$ cat src/rtl/bpsk_modem_pkg.sv
// Shared definitions for the BPSK modem receive/transmit paths.
package bpsk_modem_pkg;

  localparam logic [7:0] ETHERNET_SFD = 8'hD5;
  localparam int         LEN_W        = 8;

  typedef enum logic [1:0] {
    HUNT,
    LEN,
    PAYLOAD
  } deframer_state_t;

endpackage

$ cat src/rtl/sfd_detector.sv
// Serial start-of-frame delimiter detector; bits arrive MSB first.
module sfd_detector
  import bpsk_modem_pkg::*;
#(
  parameter int               SFD_W = 8,
  parameter logic [SFD_W-1:0] SFD   = SFD_W'(ETHERNET_SFD)
) (
  input  logic clk,
  input  logic rst,
  input  logic clear,
  input  logic bit_en,
  input  logic bit_in,
  output logic match
);

  logic [SFD_W-1:0] sh_q, sh_d, shifted;
  logic [SFD_W:0]   sh_ext;

  // match is combinational on the post-shift value so the current bit counts
  always_comb begin
    sh_ext  = {sh_q, bit_in};
    shifted = sh_ext[SFD_W-1:0];
    sh_d    = sh_q;
    if (clear) begin
      sh_d = '0;
    end else if (bit_en) begin
      sh_d = shifted;
    end
    match = bit_en && !clear && (shifted == SFD);
  end

  always_ff @(posedge clk or posedge rst) begin
    if (rst) begin
      sh_q <= '0;
    end else begin
      sh_q <= sh_d;
    end
  end

endmodule

$ cat src/rtl/axis_sfd_deframer.sv
// Bit-serial deframer: SFD hunt, 8-bit byte-length header, payload packed
// into AXI4-Stream beats behind a single-entry output register.
module axis_sfd_deframer
  import bpsk_modem_pkg::*;
#(
  parameter int               DATA_W = 32,
  parameter int               SFD_W  = 8,
  parameter logic [SFD_W-1:0] SFD    = SFD_W'(ETHERNET_SFD)
) (
  input  logic                clk,
  input  logic                rst,
  input  logic                data_in_en,
  input  logic                data_in,
  output logic [DATA_W-1:0]   m_axis_tdata,
  output logic [DATA_W/8-1:0] m_axis_tkeep,
  output logic                m_axis_tlast,
  output logic                m_axis_tvalid,
  input  logic                m_axis_tready,
  output logic                frame_active,
  output logic                overflow
);

  localparam int KW  = DATA_W / 8;
  localparam int BCW = $clog2(DATA_W);

  deframer_state_t   state_q, state_d;
  logic [LEN_W-1:0]  len_q, len_d;
  logic [LEN_W-1:0]  byte_cnt_q, byte_cnt_d;
  logic [BCW-1:0]    bit_cnt_q, bit_cnt_d;
  logic [DATA_W-1:0] word_q, word_d, word_next;
  logic [KW-1:0]     keep_acc_q, keep_acc_d, keep_new;
  logic [KW:0]       keep_ext;
  logic [DATA_W-1:0] tdata_q, tdata_d;
  logic [KW-1:0]     tkeep_q, tkeep_d;
  logic              tlast_q, tlast_d;
  logic              tvalid_q, tvalid_d;
  logic              frame_active_q, frame_active_d;
  logic              overflow_q, overflow_d;
  logic              byte_done, final_bit, beat_done;
  logic              det_clear, det_bit_en, sfd_match;

  assign det_clear  = (state_q != HUNT);
  assign det_bit_en = data_in_en && (state_q == HUNT);

  sfd_detector #(
    .SFD_W (SFD_W),
    .SFD   (SFD)
  ) u_sfd_detector (
    .clk    (clk),
    .rst    (rst),
    .clear  (det_clear),
    .bit_en (det_bit_en),
    .bit_in (data_in),
    .match  (sfd_match)
  );

  always_comb begin
    state_d    = state_q;
    len_d      = len_q;
    byte_cnt_d = byte_cnt_q;
    bit_cnt_d  = bit_cnt_q;
    word_d     = word_q;
    keep_acc_d = keep_acc_q;
    tdata_d    = tdata_q;
    tkeep_d    = tkeep_q;
    tlast_d    = tlast_q;
    tvalid_d   = tvalid_q;
    overflow_d = 1'b0;

    word_next            = word_q;
    word_next[bit_cnt_q] = data_in;
    keep_ext             = {keep_acc_q, 1'b1};
    keep_new             = keep_ext[KW-1:0];
    byte_done            = (bit_cnt_q[2:0] == 3'd7);
    final_bit            = byte_done && (byte_cnt_q == len_q - LEN_W'(1));
    beat_done            = (bit_cnt_q == BCW'(DATA_W - 1)) || final_bit;

    if (tvalid_q && m_axis_tready) begin
      tvalid_d = 1'b0;
    end

    case (state_q)
      HUNT: begin
        if (sfd_match) state_d = LEN;
      end
      LEN: begin
        if (data_in_en) begin
          len_d     = {data_in, len_q[LEN_W-1:1]};
          bit_cnt_d = bit_cnt_q + BCW'(1);
          if (byte_done) begin
            bit_cnt_d = '0;
            state_d   = (len_d == '0) ? HUNT : PAYLOAD;
          end
        end
      end
      PAYLOAD: begin
        if (data_in_en) begin
          word_d    = word_next;
          bit_cnt_d = bit_cnt_q + BCW'(1);
          if (byte_done) begin
            byte_cnt_d = byte_cnt_q + LEN_W'(1);
            keep_acc_d = keep_new;
          end
          if (beat_done) begin
            word_d     = '0;
            bit_cnt_d  = '0;
            keep_acc_d = '0;
            // A slot is free if empty or draining this very cycle
            if (!tvalid_q || m_axis_tready) begin
              tdata_d  = word_next;
              tkeep_d  = keep_new;
              tlast_d  = final_bit;
              tvalid_d = 1'b1;
            end else begin
              overflow_d = 1'b1;
              state_d    = HUNT;
            end
            if (final_bit) state_d = HUNT;
          end
        end
      end
      default: state_d = HUNT;
    endcase

    if (state_d == HUNT) begin
      len_d      = '0;
      byte_cnt_d = '0;
      bit_cnt_d  = '0;
      word_d     = '0;
      keep_acc_d = '0;
    end

    frame_active_d = (state_d != HUNT);
  end

  always_ff @(posedge clk or posedge rst) begin
    if (rst) begin
      state_q        <= HUNT;
      len_q          <= '0;
      byte_cnt_q     <= '0;
      bit_cnt_q      <= '0;
      word_q         <= '0;
      keep_acc_q     <= '0;
      tdata_q        <= '0;
      tkeep_q        <= '0;
      tlast_q        <= 1'b0;
      tvalid_q       <= 1'b0;
      frame_active_q <= 1'b0;
      overflow_q     <= 1'b0;
    end else begin
      state_q        <= state_d;
      len_q          <= len_d;
      byte_cnt_q     <= byte_cnt_d;
      bit_cnt_q      <= bit_cnt_d;
      word_q         <= word_d;
      keep_acc_q     <= keep_acc_d;
      tdata_q        <= tdata_d;
      tkeep_q        <= tkeep_d;
      tlast_q        <= tlast_d;
      tvalid_q       <= tvalid_d;
      frame_active_q <= frame_active_d;
      overflow_q     <= overflow_d;
    end
  end

  assign m_axis_tdata  = tdata_q;
  assign m_axis_tkeep  = tkeep_q;
  assign m_axis_tlast  = tlast_q;
  assign m_axis_tvalid = tvalid_q;
  assign frame_active  = frame_active_q;
  assign overflow      = overflow_q;

endmodule

$ cat config.mk
export PLATFORM = asap7
export DESIGN_NAME = axis_sfd_deframer
export DESIGN_NICKNAME = d
export VERILOG_FILES = /design/src/rtl/bpsk_modem_pkg.sv /design/src/rtl/sfd_detector.sv /design/src/rtl/axis_sfd_deframer.sv
export SDC_FILE = /design/constraint.sdc
export NUM_CORES = 1
export LEC_CHECK = 0
export BUFFER_PORTS_ARGS = -buffer_cell BUFx2_ASAP7_75t_R
export CAP_MARGIN = 20
export CORE_MARGIN = 1
export CORE_UTILIZATION = 60
export CORNER = BC
export CTS_BUF_LIST = BUFx4_ASAP7_75t_R BUFx8_ASAP7_75t_R
export DETAILED_ROUTE_END_ITERATION = 8
export GPL_ROUTABILITY_DRIVEN = 1
export PLACE_DENSITY_LB_ADDON = 0.12
export SKIP_CTS_REPAIR_TIMING = 1
export SYNTH_ARGS = -nofsm -noshare
export SYNTH_HDL_FRONTEND = slang
export SYNTH_HIERARCHICAL = 1
export SYNTH_MINIMUM_KEEP_SIZE = 0
export SYNTH_SLANG_ARGS = --single-unit
$ cat constraint.sdc
# times in ps, capacitances in fF
create_clock -name clk -period 630 [get_ports clk]
set_input_delay 189 -clock clk [delete_from_list [all_inputs] [get_ports clk]]
set_output_delay 189 -clock clk [all_outputs]
set_load 0.5 [all_outputs]
==> impl_metrics.env <==
export IMPL_nFillCells=771
export IMPL_drc=0
export IMPL_cts_buffers=9
export IMPL_cts_sinks=105
export IMPL_dr_wl_m4_microns=175
export IMPL_syn_area_sq_um=89.42
export IMPL_grt_total_usage=0.1042
export IMPL_hp_class="flip-flop to flip-flop"
export IMPL_synth_seq_cells=105
export IMPL_insertion_delay_ps=50
export IMPL_powerDensity_nw_per_um2=4145
export IMPL_yosysWarnings=33
export IMPL_core_region_area_sq_um=144.3
export IMPL_cp_slowest_stage_delay_ps=43
export IMPL_wl_m3_microns=868
export IMPL_start_util=0.6195
export IMPL_viasPerCell=7.531
export IMPL_die_width_microns=14.21
export IMPL_synth_cells=635
export IMPL_hold_worst_slack_ps=39.40
export IMPL_tns_ps=0
export IMPL_status="complete, no violations"
export IMPL_vias=6341
export IMPL_grt_max_degree=65
export IMPL_pin_count=45
export IMPL_dp_slack_ps=171.1
export IMPL_worstSetupPathType="primary input to flip-flop"
export IMPL_design_die_area_sq_um=201.8
export IMPL_place_gp_congestion=0.5645
export IMPL_cts_tree="done"
export IMPL_cpMostUsedCell="AND4x1"
export IMPL_power_leakage_nw=56.72
export IMPL_finalMaxSlewViolations=0
export IMPL_core_rowCount=44
export IMPL_cts_clk_slew_worst_paths_ps=23
export IMPL_seq_area_frac_synth=0.4451
export IMPL_htreeDepth=3
export IMPL_hold_viol_final=0
export IMPL_worst_ep_arrival_time_ps=448
export IMPL_worst_clock_skew_ps=3.858
export IMPL_wirelength_microns=1660
export IMPL_gr_total_overflow=0
export IMPL_multiInputGateArea_sq_um=42.34
export IMPL_dr_pass1_iters=4
export IMPL_grt_pass1_vias=5824
export IMPL_antenna_cells=0
export IMPL_syn2layout_area_growth_pct=9.196
export IMPL_hpwl_microns=1069
export IMPL_layout_drive_gt1_share=0.2785
export IMPL_nNetsFinal=754
export IMPL_slew_headroom=0.2997
export IMPL_worst_slew_pin_slew_ps=224.1
export IMPL_worst_path_max_fanout=29
export IMPL_drv_cap=0
export IMPL_drt_m2_wl_microns=582
export IMPL_critPathLaunchType="primary input"
export IMPL_period_share=0.6537
export IMPL_setup_viol=0
export IMPL_cts_max_path_buffers=2
export IMPL_cp_cell_sequence="BUFx2 -> AND3x1 -> AND4x1 -> AND4x1 -> OA21x2 -> AO32x1 -> AOI21x1 -> AOI21x1 -> BUFx3 -> AND4x1 -> AO21x1"
export IMPL_rsz0062_at_grt="false"
export IMPL_synthArstFlopShare=1.000
export IMPL_peakVddDrop_uv=1752
export IMPL_critical_path_buf_inv_count=2
export IMPL_cts_root_buf="BUFx4"
export IMPL_slowest_stage="AND3x1"
export IMPL_syn_area_per_cell_sq_um=0.1408
export IMPL_ant_nets=0
export IMPL_drt_iter0_drc=175
export IMPL_end_kind="flip-flop"
export IMPL_drt_wirelength_per_cell_microns=1.971
export IMPL_grt_pass1_wl_microns=2726
export IMPL_finalWorstSetupSlack_ps=218.2
export IMPL_io_buffers=44
export IMPL_die_h_microns=14.21
export IMPL_fin_crit_ps=411.8
export IMPL_synth_distinct_cells=32
export IMPL_seq_area_sq_um=39.80
export IMPL_cp_top_family="simple AND/OR/NAND/NOR gates"
export IMPL_fmaxAchievable_ghz=2.428
export IMPL_synth_ff_type="DFFASRHQNx1"
export IMPL_cp_data_required_time_ps=666
final timing paths:
| kind | cells past startpoint | end | startpoint | slack [ps] |
|---|---|---|---|---|
| worst max-delay path | 11 | bit_cnt_q[4] | data_in_en | 218 |
| worst min-delay path | 1 | m_axis_tdata[27] | m_axis_tdata[27] | 39 |
| worst max register to register | 8 | m_axis_tdata[29] | bit_cnt_q[0] | 224 |
| worst min register to register | 1 | m_axis_tdata[27] | m_axis_tdata[27] | 39 |
| max in group asynchronous | 3 | byte_cnt_q[6] | rst | 331 |
| min in group asynchronous | 2 | u_sfd_detector/sh_q[5] | rst | 145 |
state kept, by name, indices dropped and copies added, names as in the netlist, 2 cells and up:
signal,count
bit_cnt_q,5
byte_cnt_q,8
keep_acc_q,3
len_q,8
m_axis_tdata,32
m_axis_tkeep,4
state_q,2
u_sfd_detector/sh_q,7
word_q,32
power by group:
part | total [mW] | internal, mW | switching, mW
clock | 0.136 | 0.0529 | 0.0831
combinational | 0.0763 | 0.0281 | 0.0481
sequential | 0.192 | 0.182 | 0.0107
cell usage after synthesis (2+ instances only):
library cell,count,area [sq um]
AOI21x1,62,7.232
BUFx3,5,0.4374
OR3x1,40,3.499
AO21x1,7,0.6124
AO221x1,2,0.2916
OR4x1,3,0.3062
AND3x1,28,2.449
AO32x1,5,0.5832
OR5x1,2,0.2333
OA21x2,40,4.082
NAND2x1,62,5.424
OA211x2,50,5.832
OR2x2,10,0.8748
BUFx2,37,2.697
XNOR2x2,5,0.8019
INVx2,2,0.1166
INVx1,65,2.843
BUFx6f,6,0.8748
AND2x2,25,2.187
TIEHIx1,2,0.08748
DFFASRHQNx1,105,39.80
NOR2x1,9,0.7873
AND4x1,44,4.491
OAI21x1,3,0.3499
XOR2x2,8,1.283
BUFx4f,2,0.2333
per-stage QoR:
stage	cells	total power [mW]	util	cell area, sq um
global route	842	0.4168	0.6765	97.64
global placement	826	0.2720	0.6652	96.01
floorplan	738	0.2680	-	93.92
CTS	842	0.4060	0.6765	97.64
detailed placement	826	0.2734	0.6652	96.01
finish	842	0.4047	0.6765	97.64
cell type report:
class,instances,share of cell area
multi-input combinational,411,0.4336
sequential,105,0.4076
tie,105,0.04704
timing repair buffer,50,0.03823
inverter,67,0.03046
tap,88,0.02628
clock buffer,12,0.01329
clock inverter,4,0.003434
cells in the final DEF, fill, tap and decap left out, types with 2 or more instances in the layout:
master         n
OAI21x1        3
AO32x1         5
INVx3          2
BUFx4         11
OA21x2        40
OR3x1         40
OA211x2       50
AND2x2        25
AND3x1        27
NAND2x1       62
OR4x1          3
TIEHIx1      105
INVx1         64
XNOR2x2        5
OR2x2         10
INVx2          3
XOR2x2         8
AND4x1        44
AO21x1         7
DFFASRHQNx1  105
AO221x1        2
OR5x1          2
BUFx3          6
NOR2x1         9
AOI21x1       62
BUFx2         44
kinds of logic after synthesis:
logic type             synth area share
XOR/XNOR                        0.02332
flip-flops                       0.4451
other                         0.0009783
buffers and inverters           0.08055
AO/OA/AOI/OAI                    0.2138
AND/OR/NAND/NOR                  0.2363
worst reg2reg max path, stage delays in order (launching register included):
cell	delay, ps
DFFASRHQNx1	76
NOR2x1	37
AND2x2	32
OA211x2	25
AND5x2	71
OA21x2	38
NAND2x1	45
BUFx3	50
AOI21x1	20
routing by layer:
| layer | GRT usage | up-vias |
|---|---|---|
| M1 | - | 2323 |
| M2 | 0.2386 | 3523 |
| M3 | 0.2228 | 452 |
| M4 | 0.01885 | 39 |
| M5 | 0.02698 | 2 |
| M6 | 0 | 2 |
| M7 | 0 | - |
Note: power is estimated with default switching activity, not from simulation.
